==> src/rtl/maquina_estados_param.sv <==
// Flow-control supervisor for a bank of NUM_FIFOS FIFOs: RESET/INIT/IDLE/ACTIVE/ERROR.
// Latency: state and decoded outputs registered one cycle after inputs; sig_estado is combinational.
// Backpressure: none; error_fifos traps into a sticky ERROR that only the async reset clears.
module maquina_estados_param #(
  parameter int NUM_FIFOS = 8,
  parameter int UMBRAL_W  = 3,
  parameter int IDLE_HOLD = 4
) (
  input  logic                         clk,
  input  logic                         reset,
  input  logic                         init,
  input  logic [UMBRAL_W-1:0]          bajo,
  input  logic [UMBRAL_W-1:0]          alto,
  input  logic [NUM_FIFOS-1:0]         empty_fifos,
  input  logic [NUM_FIFOS-1:0]         error_fifos,
  output logic [2:0]                   estado,
  output logic [2:0]                   sig_estado,
  output logic [UMBRAL_W-1:0]          bajo_out,
  output logic [UMBRAL_W-1:0]          alto_out,
  output logic                         idle_out,
  output logic                         active_out,
  output logic                         error_out,
  output logic                         cfg_err_out,
  output logic [$clog2(NUM_FIFOS)-1:0] error_id
);

  localparam int ID_W = $clog2(NUM_FIFOS);
  localparam int CW   = (IDLE_HOLD > 1) ? $clog2(IDLE_HOLD) : 1;
  localparam logic [CW-1:0] HOLD_LAST = CW'(IDLE_HOLD - 1);

  typedef enum logic [2:0] {
    S_RESET  = 3'd0,
    S_INIT   = 3'd1,
    S_IDLE   = 3'd2,
    S_ACTIVE = 3'd3,
    S_ERROR  = 3'd4
  } state_t;

  state_t          state_q;
  state_t          state_d;
  logic [CW-1:0]   cnt_q;
  logic [CW-1:0]   cnt_d;
  logic [ID_W-1:0] low_id;
  logic            all_empty;
  logic            any_err;
  logic            thr_ok;

  assign all_empty = &empty_fifos;
  assign any_err   = |error_fifos;
  assign thr_ok    = (bajo < alto);

  // Scan downward so the lowest set index is the last one written.
  always_comb begin
    low_id = '0;
    for (int i = NUM_FIFOS - 1; i >= 0; i--) begin
      if (error_fifos[i]) low_id = ID_W'(i);
    end
  end

  always_comb begin
    state_d = state_q;
    case (state_q)
      S_RESET:  state_d = S_INIT;
      S_INIT: begin
        if (any_err)              state_d = S_ERROR;
        else if (!init && thr_ok) state_d = S_IDLE;
        else                      state_d = S_INIT;
      end
      S_IDLE: begin
        if (any_err)         state_d = S_ERROR;
        else if (init)       state_d = S_INIT;
        else if (!all_empty) state_d = S_ACTIVE;
        else                 state_d = S_IDLE;
      end
      S_ACTIVE: begin
        if (any_err)                              state_d = S_ERROR;
        else if (init)                            state_d = S_INIT;
        else if (all_empty && cnt_q == HOLD_LAST) state_d = S_IDLE;
        else                                      state_d = S_ACTIVE;
      end
      S_ERROR:  state_d = S_ERROR;
      default:  state_d = S_RESET;
    endcase
    // While reset is held the register cannot advance, so the true next state is RESET.
    if (!reset) state_d = S_RESET;
  end

  // Hold counter only survives consecutive all-empty cycles that remain in ACTIVE.
  always_comb begin
    cnt_d = '0;
    if (state_q == S_ACTIVE && state_d == S_ACTIVE && all_empty) begin
      cnt_d = (cnt_q == HOLD_LAST) ? cnt_q : cnt_q + 1'b1;
    end
  end

  always_ff @(posedge clk or negedge reset) begin
    if (!reset) begin
      state_q <= S_RESET;
      cnt_q   <= '0;
    end else begin
      state_q <= state_d;
      cnt_q   <= cnt_d;
    end
  end

  always_ff @(posedge clk or negedge reset) begin
    if (!reset) begin
      bajo_out    <= '0;
      alto_out    <= '0;
      idle_out    <= 1'b0;
      active_out  <= 1'b0;
      error_out   <= 1'b0;
      cfg_err_out <= 1'b0;
      error_id    <= '0;
    end else begin
      idle_out    <= (state_d == S_IDLE);
      active_out  <= (state_d == S_ACTIVE);
      error_out   <= (state_d == S_ERROR);
      cfg_err_out <= (state_q == S_INIT) && (state_d == S_INIT) && !thr_ok;
      if (state_q == S_INIT && thr_ok) begin
        bajo_out <= bajo;
        alto_out <= alto;
      end
      if (state_q != S_ERROR && state_d == S_ERROR) error_id <= low_id;
    end
  end

  assign estado     = state_q;
  assign sig_estado = state_d;

endmodule

==> config.mk <==
export PLATFORM = asap7
export DESIGN_NAME = maquina_estados_param
export DESIGN_NICKNAME = d
export VERILOG_FILES = /design/src/rtl/maquina_estados_param.sv
export SDC_FILE = /design/constraint.sdc
export NUM_CORES = 1
export LEC_CHECK = 0
export BUFFER_PORTS_ARGS = -buffer_cell BUFx2_ASAP7_75t_R
export CAP_MARGIN = 0
export CORE_MARGIN = 1.5
export CORE_UTILIZATION = 49
export CORNER = BC
export DETAILED_ROUTE_END_ITERATION = 7
export PLACE_DENSITY = 0.91
export RECOVER_POWER = 100
export SLEW_MARGIN = 20
export SYNTH_ARGS = -nofsm -noshare
export SYNTH_HDL_FRONTEND = slang
export SYNTH_SLANG_ARGS = --single-unit
export TNS_END_PERCENT = 1
==> constraint.sdc <==
# times in ps, capacitances in fF
create_clock -name clk -period 220 [get_ports clk]
set_clock_uncertainty 5 [all_clocks]
set_input_delay 11 -clock clk [delete_from_list [all_inputs] [get_ports clk]]
set_output_delay 11 -clock clk [all_outputs]
set_load 2 [all_outputs]
=== Yosys cells after proc, flatten, opt, wreduce, memory -nomap -nowiden ===
Cells that the tools add are included.
W data, S select, Z words.

* Flip-flop bits (word level): 18
* Logic and storage cells: 55
* Output and inout bits: 19
* Bits of input ports: 25

* Mux-type cells: 20
* Equality and inequality tests: 11
* Reduce and logical (&&, ||, !) cells: 13
* Magnitude comparators: 1
* Add/subtract/negate cells: 1

{| class="wikitable"
|+ Operators with widths
! cell !! count
|-
| $mux W3 || 12
|-
| $pmux W3 S5 || 1
|-
| $eq A3 B2 Y1 const B || 4
|-
| $mux W2 || 5
|-
| $logic_and A1 B1 Y1 || 8
|-
| $reduce_and A8 Y1 || 1
|-
| $reduce_or A8 Y1 || 1
|-
| $eq A3 B1 Y1 const B || 2
|-
| $eq A3 B3 Y1 const B || 2
|-
| $logic_not A3 Y1 || 1
|-
| $lt A3 B3 Y1 || 1
|-
| $ne A3 B3 Y1 const B || 1
|-
| $add A2 B1 Y2 const B || 1
|-
| $eq A2 B2 Y1 const B || 1
|-
| $logic_not A1 Y1 || 2
|-
| $mux W1 || 2
|-
| $ne A2 B2 Y1 const B || 1
|}

=== Longest topological paths before layout ===
Gate-level depths: netlist (run 1).

* Word-level depth: 11
* Mapped depth: 7
* Depth with buffers taken out: 6

=== Worst setup path after synthesis (run 1) ===
OpenSTA, ideal clock, no wires.

* Path type: flip-flop to flip-flop
* Start point: reg state_q[0] (netlist: estado[0])
* End point: reg cnt_q[1]
* Setup slack: 15.7 ps
* Library setup time: 15.0 ps
* Data required time: 200.0 ps
* Clock period less this slack: 204.3 ps
* Cell stages (with the launch flop): 7
* Arrival time: 184.3 ps
* Path buffers: 0
* Path through: DFFASRHQNx1 INVx1 AND3x1 OA21x2 NAND2x2 AOI21x1 AND5x2

* Longest elaborated chain between the ends: 7
* Elaborated cells on any way between the ends: 12
* Classes of those cells: eq/ne: 6; mux: 3; reduce/logical: 3

{| class="wikitable"
|+ Ends and longest elaborated chain
! item !! RTL line !! source
|-
| start: declaration || 39 || <nowiki>state_t state_q;</nowiki>
|-
| start signal: assignment || 101 || <nowiki>state_q <= state_d;</nowiki>
|-
| $eq A3 B3 Y1, or another cell as far along || 62 || <nowiki>case (state_q)</nowiki>
|-
| $pmux W3 S5 (*) || 62 ||
|-
| $mux W3 (*) || 85 || <nowiki>if (!reset) state_d = S_RESET;</nowiki>
|-
| net sig_estado[1] || 17 || <nowiki>output logic [2:0] sig_estado,</nowiki>
|-
| $eq A3 B2 Y1 (*) || 91 || <nowiki>if (state_q == S_ACTIVE && state_d == S_ACTIVE && all_empty) begin</nowiki>
|-
| $logic_and A1 B1 Y1 (*) (2 in a row) || 91 ||
|-
| $mux W2 (*) || 91 ||
|-
| net cnt_d[1] || 42 || <nowiki>logic [CW-1:0] cnt_d;</nowiki>
|-
| end signal: assignment || 102 || <nowiki>cnt_q <= cnt_d;</nowiki>
|-
| end: declaration || 41 || <nowiki>logic [CW-1:0] cnt_q;</nowiki>
|}

The timed path passes the listed nets; every way through them passes the cells marked *.
A chain may end at the register's enable or synchronous reset.

=== Worst setup path after layout (run 1) ===
* Start point: reg state_q[0] (netlist: estado[0])
* End point: out sig_estado[0]

* Longest elaborated chain between the ends: 3
* Elaborated cells on any way between the ends: 7
* Classes of those cells: eq/ne: 4; mux: 2; reduce/logical: 1

{| class="wikitable"
|+ Ends and longest elaborated chain
! item !! RTL line
|-
| $eq A3 B3 Y1, or another cell as far along || 62
|-
| $pmux W3 S5 (*) || 62
|-
| $mux W3 (*) || 85
|-
| end: declaration || 17
|}

Every way passes the cells marked *; elsewhere a longest branch is shown, timed or not.

==> results.yml, run 1 <==
yosys:
  syn_area_um2: 14.25
  synth_sequential_area_ratio: 0.4524
  synth_top_area_cell: "DFFASRHQNx1"
  yosys_warnings: 1
  post_synth_fa_ha_maj_area_fraction: 0
  synth_top_area_frac: 0.4524
  synth_comb_area_leader: "simple AND/OR/NAND/NOR gates"
  syn_avg_cell_area_um2: 0.1319
  syn-instance-count: 108
  synth_cell_type_count: 28
  synth_xor_area_frac: 0.01126
  synth.top_cells.by_area: "DFFASRHQNx1 (45%), INVx1 (8.6%), AO21x1 (7.4%)"
  synth-simple-area-share: 0.2201
  yosys_register_bits: 17
  synth_compound_gate_area_share: 0.2170
place:
  placement.io_buffers: 43
  dpl.hpwl_um: 284.6
  finalWeightedCongestion: 0.5514
  placement.setup.worst_slack_ps: 25.59
power_and_ir_drop:
  switching_power_w: 0.0001221
  seq_power_share: 0.386
  power_switching_share: 0.3572
  power.clock.fraction: 0.177
  comb_power_share: 0.436
  cell_pwr_density_nw_per_um2: 16060
  internal_power_w: 0.0002197
  max-vdd-ir-drop_v: 0.01120
  power_leakage_nw: 9.875
timing:
  report.final.slew_viol_count: 0
  rsz0062_at_grt: "false"
  period_needed_ps: 214.6
  report.final.hold_viol_count: 0
  finalSetupTns_ps: 0
  pin_slew_with_the_least_headroom_to_its_limit_ps: 56.26
  timing.max_slew.rel_slack: 0.8242
  timing.final.crit_share: 0.9753
  final_ws_setup_ps: 5.443
  achievable-frequency_mhz: 4661
  setup_viol: 0
critical_path:
  worstPathArrival_ps: 199
  worst_setup_end_kind: "output port"
  cp_data_required_time_ps: 204
  timing.critical_path.fanout_max: 5
  crit_type: "reg2out"
  worst_setup_path_start_kind: "register"
clock_network:
  numCtsBuffers: 3
  cts_tree: "done"
  cts_num_sinks: 17
  clock_path_buffers: 2
  cts-htree-levels: 1
  clkTransAtPathRegs_ps: 21
  clock-root-buffer: "BUFx2"
  clk-insertion-delay-late_ps: 33
grt:
  via_count_of_the_first_global_routing_pass: 1316
  maximum_number_of_pins_on_one_net_before_global_route_repair: 20
  global_route.overflow_total: 0
  grt_first_pass_wirelength_um: 571
  groute.usage.overall: 0.06307
hold_path:
  hold_path_class: "in2reg"
detailed_routing:
  vias: 1324
  drt_drc_violations_left: 0
  drt_iter0_drc: 47
  postRouteWirelength_um: 372
  routed_wire_length_per_instance_um: 1.603
  avgViaCountPerCell: 5.707
  drtAntennaViolNets: 0
  drt_pass1_iterations: 3
floorplanning:
  fp.dieH_um: 8.391
  die-area_um2: 70.41
  floorplan.die.width_um: 8.391
  std_cell_rows: 19
  pin_count: 44
  core_area_um2: 27.43
  initial_core_util: 0.5194
final_layout:
  finish.net_count: 220
  layout_area_overhead_pct: 49.43
  diodes: 0
  num-fill-cells: 138
  drive_gt1_frac: 0.4691
job:
  timing.max_cap.violations: 0
run_status:
  outcome: "completed"
## metrics by stage
step	util	cells	total power [W]	cell area (um^2)	hold WS [ps]
2_1_floorplan	-	124	0.0002180	14.94	-10.90
3_3_place_gp	0.7039	206	0.0002691	19.30	24.25
3_5_place_dp	0.7039	206	0.0002716	19.30	24.44
4_1_cts	0.7549	225	0.0003367	20.70	0.1231
5_1_grt	0.7762	232	0.0003536	21.29	1.372
6_report	0.7762	232	0.0003418	21.29	1.909
## worst max-delay path: stages, from the launching register on
cell and delay, ps:
DFFASRHQNx1 48, BUFx3 18, NAND2x2 8, OA211x2 27, AO32x1 22, AO32x1 26, BUFx3 16
## sequential cells by signal (all words and copies together), names as in the netlist
signal	count
alto_out	3
bajo_out	3
error_id	3
cnt_q	2
estado	2
active_out	1
cfg_err_out	1
error_out	1
idle_out	1
## final cells by class
class / instances / area (um^2) / area share
multi-input cells: 60 / 6.444 / 0.3027
inverters: 28 / 1.239 / 0.05822
tie cells: 17 / 0.7436 / 0.03493
flip-flops and latches: 17 / 6.444 / 0.3027
well taps: 38 / 1.108 / 0.05205
repair buffers: 68 / 5.016 / 0.2356
clock buffers: 4 / 0.2916 / 0.01370
## routing by layer
| layer | vias up | global-route usage | wire length, um |
|---|---|---|---|
| M3 | 106 | 0.1233 | 174 |
| M2 | 671 | 0.1191 | 115 |
| M6 | 0 | 0 | 0 |
| M1 | 519 | - | - |
| M5 | 0 | 0.03305 | 31 |
| M4 | 28 | 0.03607 | 50 |
| M7 | - | 0 | 0 |
## placed cells by master, fill, tap and decap left out, types with 2 or more instances in the layout
master       Yosys  layout
BUFx2            2      68
INVx1           28      27
TIEHIx1          1      17
BUFx3            0       4
AO21x1          12      12
NAND2x1          3       2
OR4x1            3       3
OA211x2          3       3
AND5x1           2       2
DFFASRHQNx1     17      17
OA21x2           4       4
AND3x1           8       8
AO32x1           2       2
AND2x2           5       5
AOI21x1          4       4
NAND2x2          1       2
## path summary, 6_finish.rpt
check / slack (ps) / startpoint / cells after the start / endpoint
hold / removal: 2 / empty_fifos[2] / 3 / cnt_q[0]
max in group asynchronous: 181 / reset / 4 / bajo_out[0]
hold reg to reg: 36 / error_id[2] / 1 / error_id[2]
setup / recovery: 5 / estado[0] / 6 / sig_estado[0]
setup reg to reg: 9 / estado[0] / 8 / cnt_q[0]
min in group asynchronous: 16 / reset / 4 / idle_out
## repair_timing
item / CTS / global route
hold buffers: 14 / 2
gates cloned: 0 / 0
endpoints found under the hold margin: 28 / 16
pin swaps: 1 / 4
setup buffers: 1 / 5
setup endpoints to repair: 1 / 1
gates resized for setup: 0 / 4
## Yosys cell counts
library cell / count
XOR2x2: 1
AND4x2: 1
NOR2x1: 1
OA21x2: 4
NAND2x1: 3
OR5x1: 1
OAI21x1: 1
AND2x2: 5
OA211x2: 3
OR2x2: 1
INVx1: 28
AO32x1: 2
AO221x1: 1
AND4x1: 1
DFFASRHQNx1: 17
BUFx2: 2
AND3x1: 8
TIEHIx1: 1
AOI22x1: 1
NAND2x2: 1
AO21x1: 12
NAND3x1: 1
AND5x2: 1
OR4x1: 3
OR3x1: 1
AOI211x1: 1
AND5x1: 2
AOI21x1: 4
## power groups by stage
stage / combinational (W) / sequential, W / clock [W]
final: 0.000149 / 0.000132 / 0.0000607
after detailed placement: 0.000137 / 0.000135 / 0
after global placement: 0.000135 / 0.000134 / 0
after floorplan: 0.0000846 / 0.000133 / 0
after global routing: 0.000156 / 0.000133 / 0.0000645
after CTS: 0.000145 / 0.000132 / 0.0000599
## cells by family after synthesis
| family | Yosys count |
|---|---|
| compound gates | 29 |
| xor+xnor | 1 |
| buf+inv | 30 |
| flops | 17 |
| other cells | 1 |
| simple gates | 30 |
Note: power is estimated with default switching activity, not from simulation.
==> inputs of run 2 (changes only) <==
- CORE_MARGIN: 1.5 -> 1
==> results.yml, run 2 (synthesis gave the netlist of run 1 again) <==
place:
  place.detailed.instances: 205
  finalWeightedCongestion: 0.4956
  placement.io_buffers: 43
  dpl.hpwl_um: 248.4
  postPlaceCellArea_um2: 19.22
final_layout:
  post-route-cell-area_um2: 21.18
  diodes: 0
  finish.utilization: 0.7725
  finish.net_count: 217
  drive_gt1_frac: 0.4555
  mostFrequentLayoutCell: "BUFx2"
  num-fill-cells: 130
  layout_common_cells: "BUFx2 (63), INVx1 (28), DFFASRHQNx1 (17), TIEHIx1 (17), AO21x1 (12)"
  instances_no_fill: 229
  layout_area_overhead_pct: 48.72
  largestRegisters: "alto_out (3), bajo_out (3), error_id (3)"
critical_path:
  cp_top_family: "compound AO/OA/AOI/OAI gates"
  worstPathArrival_ps: 202
  cp_slowest_stage_delay_ps: 52
  highest_delay_cell_along_the_critical_path: "DFFASRHQNx1"
  r2r_setup_slack_ps: 13
  cp_data_required_time_ps: 204
  worst_setup_path_start_kind: "register"
  worst_setup_end_kind: "output port"
  timing.critical_path.fanout_max: 5
  cp_cell_sequence: "NAND2x1 > OA211x2 > AO32x1 > AO32x2 > BUFx3"
  crit_type: "reg2out"
  cp.buffers_inverters: 1
power_and_ir_drop:
  internal_power_w: 0.0002437
  power_leakage_nw: 9.775
  comb_power_share: 0.402
  power_switching_share: 0.3305
  cell_pwr_density_nw_per_um2: 17180
  switching_power_w: 0.0001203
  max-vdd-ir-drop_v: 0.01298
  finalPower_w: 0.0003640
  power.clock.fraction: 0.237
  seq_power_share: 0.362
grt:
  grt_first_pass_wirelength_um: 538
  groute.usage.overall: 0.07785
  global_route.overflow_total: 0
  maximum_number_of_pins_on_one_net_before_global_route_repair: 15
  via_count_of_the_first_global_routing_pass: 1318
timing:
  rsz0062_at_grt: "true"
  period_needed_ps: 217.9
  report.final.slew_viol_count: 0
  achievable-frequency_mhz: 4589
  holdWs_ps: 1.382
  timing.max_slew.rel_slack: 0.8480
  timing.final.crit_share: 0.9905
  report.final.hold_viol_count: 0
  setup_viol: 0
  pin_slew_with_the_least_headroom_to_its_limit_ps: 48.64
floorplanning:
  fp.dieH_um: 7.391
  initial_core_util: 0.5194
  std_cell_rows: 19
  core_area_um2: 27.43
  pin_count: 44
  floorplan.die.width_um: 7.391
  die-area_um2: 54.63
clock_network:
  clk-insertion-delay-late_ps: 33
  clock_path_buffers: 2
  cts-htree-levels: 1
  cts_tree: "done"
  cts_num_sinks: 17
  clock-root-buffer: "BUFx2"
  numCtsBuffers: 3
  clkTransAtPathRegs_ps: 22
detailed_routing:
  vias: 1314
  drtAntennaViolNets: 0
  drt_pass1_iterations: 3
  routed_wire_length_per_instance_um: 1.367
  drt_drc_violations_left: 0
  postRouteWirelength_um: 313
  avgViaCountPerCell: 5.738
  drt_iter0_drc: 45
hold_path:
  hold_path_class: "in2reg"
job:
  timing.max_cap.violations: 0
run_status:
  outcome: "completed"
-- run 2: cell types whose count changed in the layout (fill, tap and decap cells not counted) --
cell,delta
AO32x1,-1
AO32x2,+1
BUFx12,+1
BUFx2,-5
BUFx3,+1
INVx1,+1
INVx2,-1
NAND2x1,+1
NAND2x2,-1
-- run 2: timing repair --
item                                    CTS  global route
setup buffers                             1             2
hold endpoints to repair                 27             1
resized for setup                         0             2
hold buffers                             16             1
gates cloned                              0             0
pin swaps                                 2             5
endpoints found under the setup margin    2             2
-- run 2: power groups by stage --
stage	combinational [W]	sequential, W	clock, W
4_1_cts	0.000142	0.000132	0.0000863
3_3_place_gp	0.000133	0.000134	0
5_1_grt	0.000154	0.000133	0.0000898
2_1_floorplan	0.0000846	0.000133	0
3_5_place_dp	0.000134	0.000135	0
6_report	0.000146	0.000132	0.0000861
-- run 2: final timing paths --
check                                from             to  depth (start not counted)
setup / recovery                estado[1]  sig_estado[0]                          5
hold / removal             empty_fifos[2]       cnt_q[0]                          3
setup reg to reg                estado[0]       cnt_q[1]                          7
hold reg to reg               error_id[2]    error_id[2]                          1
max in group asynchronous           reset    alto_out[0]                          4
min in group asynchronous           reset       cnt_q[1]                          4
-- run 2: worst register-to-register path, stage by stage (launching register included) --
cell         delay, ps
DFFASRHQNx1         51
INVx1               13
AND3x1              26
OA21x2              27
NAND2x2             15
AOI21x1             15
BUFx3               17
AND5x2              28
-- run 2: layer usage --
metal	vias to the layer above	share of wire	wire length (um)	global-route usage
M1	513	-	-	-
M2	678	0.29	91	0.1378
M3	100	0.51	160	0.1734
M4	23	0.14	43	0.04150
M5	0	0.054	17	0.02610
M6	0	0	0	0
M7	-	0	0	0
-- run 2: area by class of cell --
class                           instances  area [um^2]  area share
Multi-Input combinational cell         60        6.401      0.3021
Tie cell                               17       0.7436     0.03510
Tap cell                               38        1.108     0.05231
Sequential cell                        17        6.444      0.3042
Inverter                               28        1.225     0.05781
Timing Repair Buffer                   65        4.811      0.2271
Clock buffer                            4       0.4520     0.02134
-- run 2: metrics by stage --
| stage | worst slack, ps | TNS [ps] |
|---|---|---|
| after floorplan | 15.67 | 0 |
| after global placement | 18.35 | 0 |
| after detailed placement | 16.84 | 0 |
| after CTS | -0.9090 | -0.9090 |
| after global routing | -3.769 | -6.618 |
| final | 2.079 | 0 |
==> inputs of run 3 (changes only) <==
- clock period: 220 -> 245 ps (I/O delays scaled with it)
==> results.yml, run 3 (synthesis gave the netlist of run 1 again) <==
clock_network:
  cts_num_sinks: 17
  clock_path_buffers: 2
  clock-root-buffer: "BUFx2"
  clk-insertion-delay-late_ps: 33
  cts_tree: "done"
  clkTransAtPathRegs_ps: 23
  cts-htree-levels: 1
  numCtsBuffers: 3
detailed_routing:
  avgViaCountPerCell: 5.673
  postRouteWirelength_um: 322
  routed_wire_length_per_instance_um: 1.444
  vias: 1265
  drt_iter0_drc: 28
  drt_drc_violations_left: 0
  drtAntennaViolNets: 0
  drt_pass1_iterations: 4
power_and_ir_drop:
  max-vdd-ir-drop_v: 0.01001
  cell_pwr_density_nw_per_um2: 15680
  power_leakage_nw: 9.357
floorplanning:
  fp.dieH_um: 7.391
  initial_core_util: 0.5194
  pin_count: 44
  die-area_um2: 54.63
  floorplan.die.width_um: 7.391
  core_area_um2: 27.43
  std_cell_rows: 19
run_status:
  outcome: "completed"
timing:
  timing.max_slew.rel_slack: 0.8269
  report.final.slew_viol_count: 0
  final_ws_setup_ps: 11.47
  rsz0062_at_grt: "false"
  achievable-frequency_mhz: 4282
  period_needed_ps: 233.5
  setup_viol: 0
  report.final.hold_viol_count: 0
  timing.final.crit_share: 0.9532
  finalSetupTns_ps: 0
  pin_slew_with_the_least_headroom_to_its_limit_ps: 55.38
place:
  placement.setup.worst_slack_ps: 39.39
  place.detailed.instances: 203
  finalWeightedCongestion: 0.5475
  dpl.hpwl_um: 254.2
  placement.io_buffers: 43
final_layout:
  finish.net_count: 211
  layout_common_cells: "BUFx2 (62), INVx1 (28), DFFASRHQNx1 (17), TIEHIx1 (17), AO21x1 (12)"
  diodes: 0
  drive_gt1_frac: 0.4324
  layout_area_overhead_pct: 45.03
  instances_no_fill: 223
  largestRegisters: "alto_out (3), bajo_out (3), error_id (3)"
  mostFrequentLayoutCell: "BUFx2"
critical_path:
  worstReg2RegEnd: "cnt_q[1]"
  worstPathArrival_ps: 216
  timing.critical_path.fanout_max: 8
  cp_cell_sequence: "INVx1 > AND3x1 > OA21x2 > NAND2x2 > AOI21x1 > BUFx2"
  r2r_setup_slack_ps: 35
  cp_data_required_time_ps: 228
  worst_setup_path_start_kind: "register"
  critical_path.startpoint: "estado[0]"
  worst_setup_end_kind: "output port"
  crit-reg2reg-launch: "estado[0]"
  cp_slowest_stage_delay_ps: 50
  highest_delay_cell_along_the_critical_path: "DFFASRHQNx1"
  worst_r2r_path_depth: 6
  crit_type: "reg2out"
hold_path:
  holdCritStartpoint: "reset"
  hold-path-endpoint: "cfg_err_out"
  hold_path_class: "in2reg"
  hold-path-cell-count: 3
grt:
  maximum_number_of_pins_on_one_net_before_global_route_repair: 18
  grt_first_pass_wirelength_um: 542
  via_count_of_the_first_global_routing_pass: 1283
  groute.usage.overall: 0.08174
  global_route.overflow_total: 0
job:
  timing.max_cap.violations: 0
==> run 3: worst max path at each step <==
stage,cells past startpoint,end
2_1_floorplan,6,cnt_q[1]
3_3_place_gp,6,cnt_q[1]
3_5_place_dp,6,cnt_q[1]
4_1_cts,6,sig_estado[1]
5_1_grt,6,sig_estado[1]
6_report,6,sig_estado[1]
==> run 3: where the power goes <==
group / total (W) / switching, W / internal [W] / leakage, nW
sequential: 0.000118 / 0.00000971 / 0.000109 / 1.86
clock: 0.0000789 / 0.0000348 / 0.0000441 / 0.359
combinational: 0.000127 / 0.0000644 / 0.0000625 / 7.14
total: 0.000324 / 0.000109 / 0.000215 / 9.36
==> run 3: layer usage <==
layer / up-vias / wire length [um] / track usage
M6: 0 / 0 / 0
M4: 27 / 49 / 0.04070
M7: - / 0 / 0
M1: 501 / - / -
M2: 639 / 96 / 0.1589
M3: 98 / 153 / 0.1648
M5: 0 / 22 / 0.03752
==> run 3: worst max-delay path, delay by kind of cell (launching register included) <==
family	cells	cell delay, ps
flops	1	50
simple gates	2	43
buf+inv	2	41
compound gates	2	47
==> run 3: cell type report <==
type	instances	area, um^2
multi-input cells	60	6.386
clock buffers	4	0.4520
inverters	28	1.225
flip-flops and latches	17	6.444
tie cells	17	0.7436
repair buffers	59	4.301
fillers	153	6.765
well taps	38	1.108
==> run 3: repair_timing <==
item | CTS | global route
hold buffers | 16 | 0
setup buffers | 0 | 0
gates resized for setup | 0 | 0
hold endpoints to repair | 28 | 0
==> run 3: metrics by stage <==
stage / power, W / utilization / instance area [um^2] / hold slack, ps
floorplan: 0.0001958 / - / 14.94 / -9.654
global placement: 0.0002390 / 0.6943 / 19.04 / 16.27
detailed placement: 0.0002414 / 0.6943 / 19.04 / 16.63
CTS: 0.0003248 / 0.7533 / 20.66 / 2.012
global route: 0.0003340 / 0.7533 / 20.66 / 2.371
finish: 0.0003239 / 0.7533 / 20.66 / 2.456
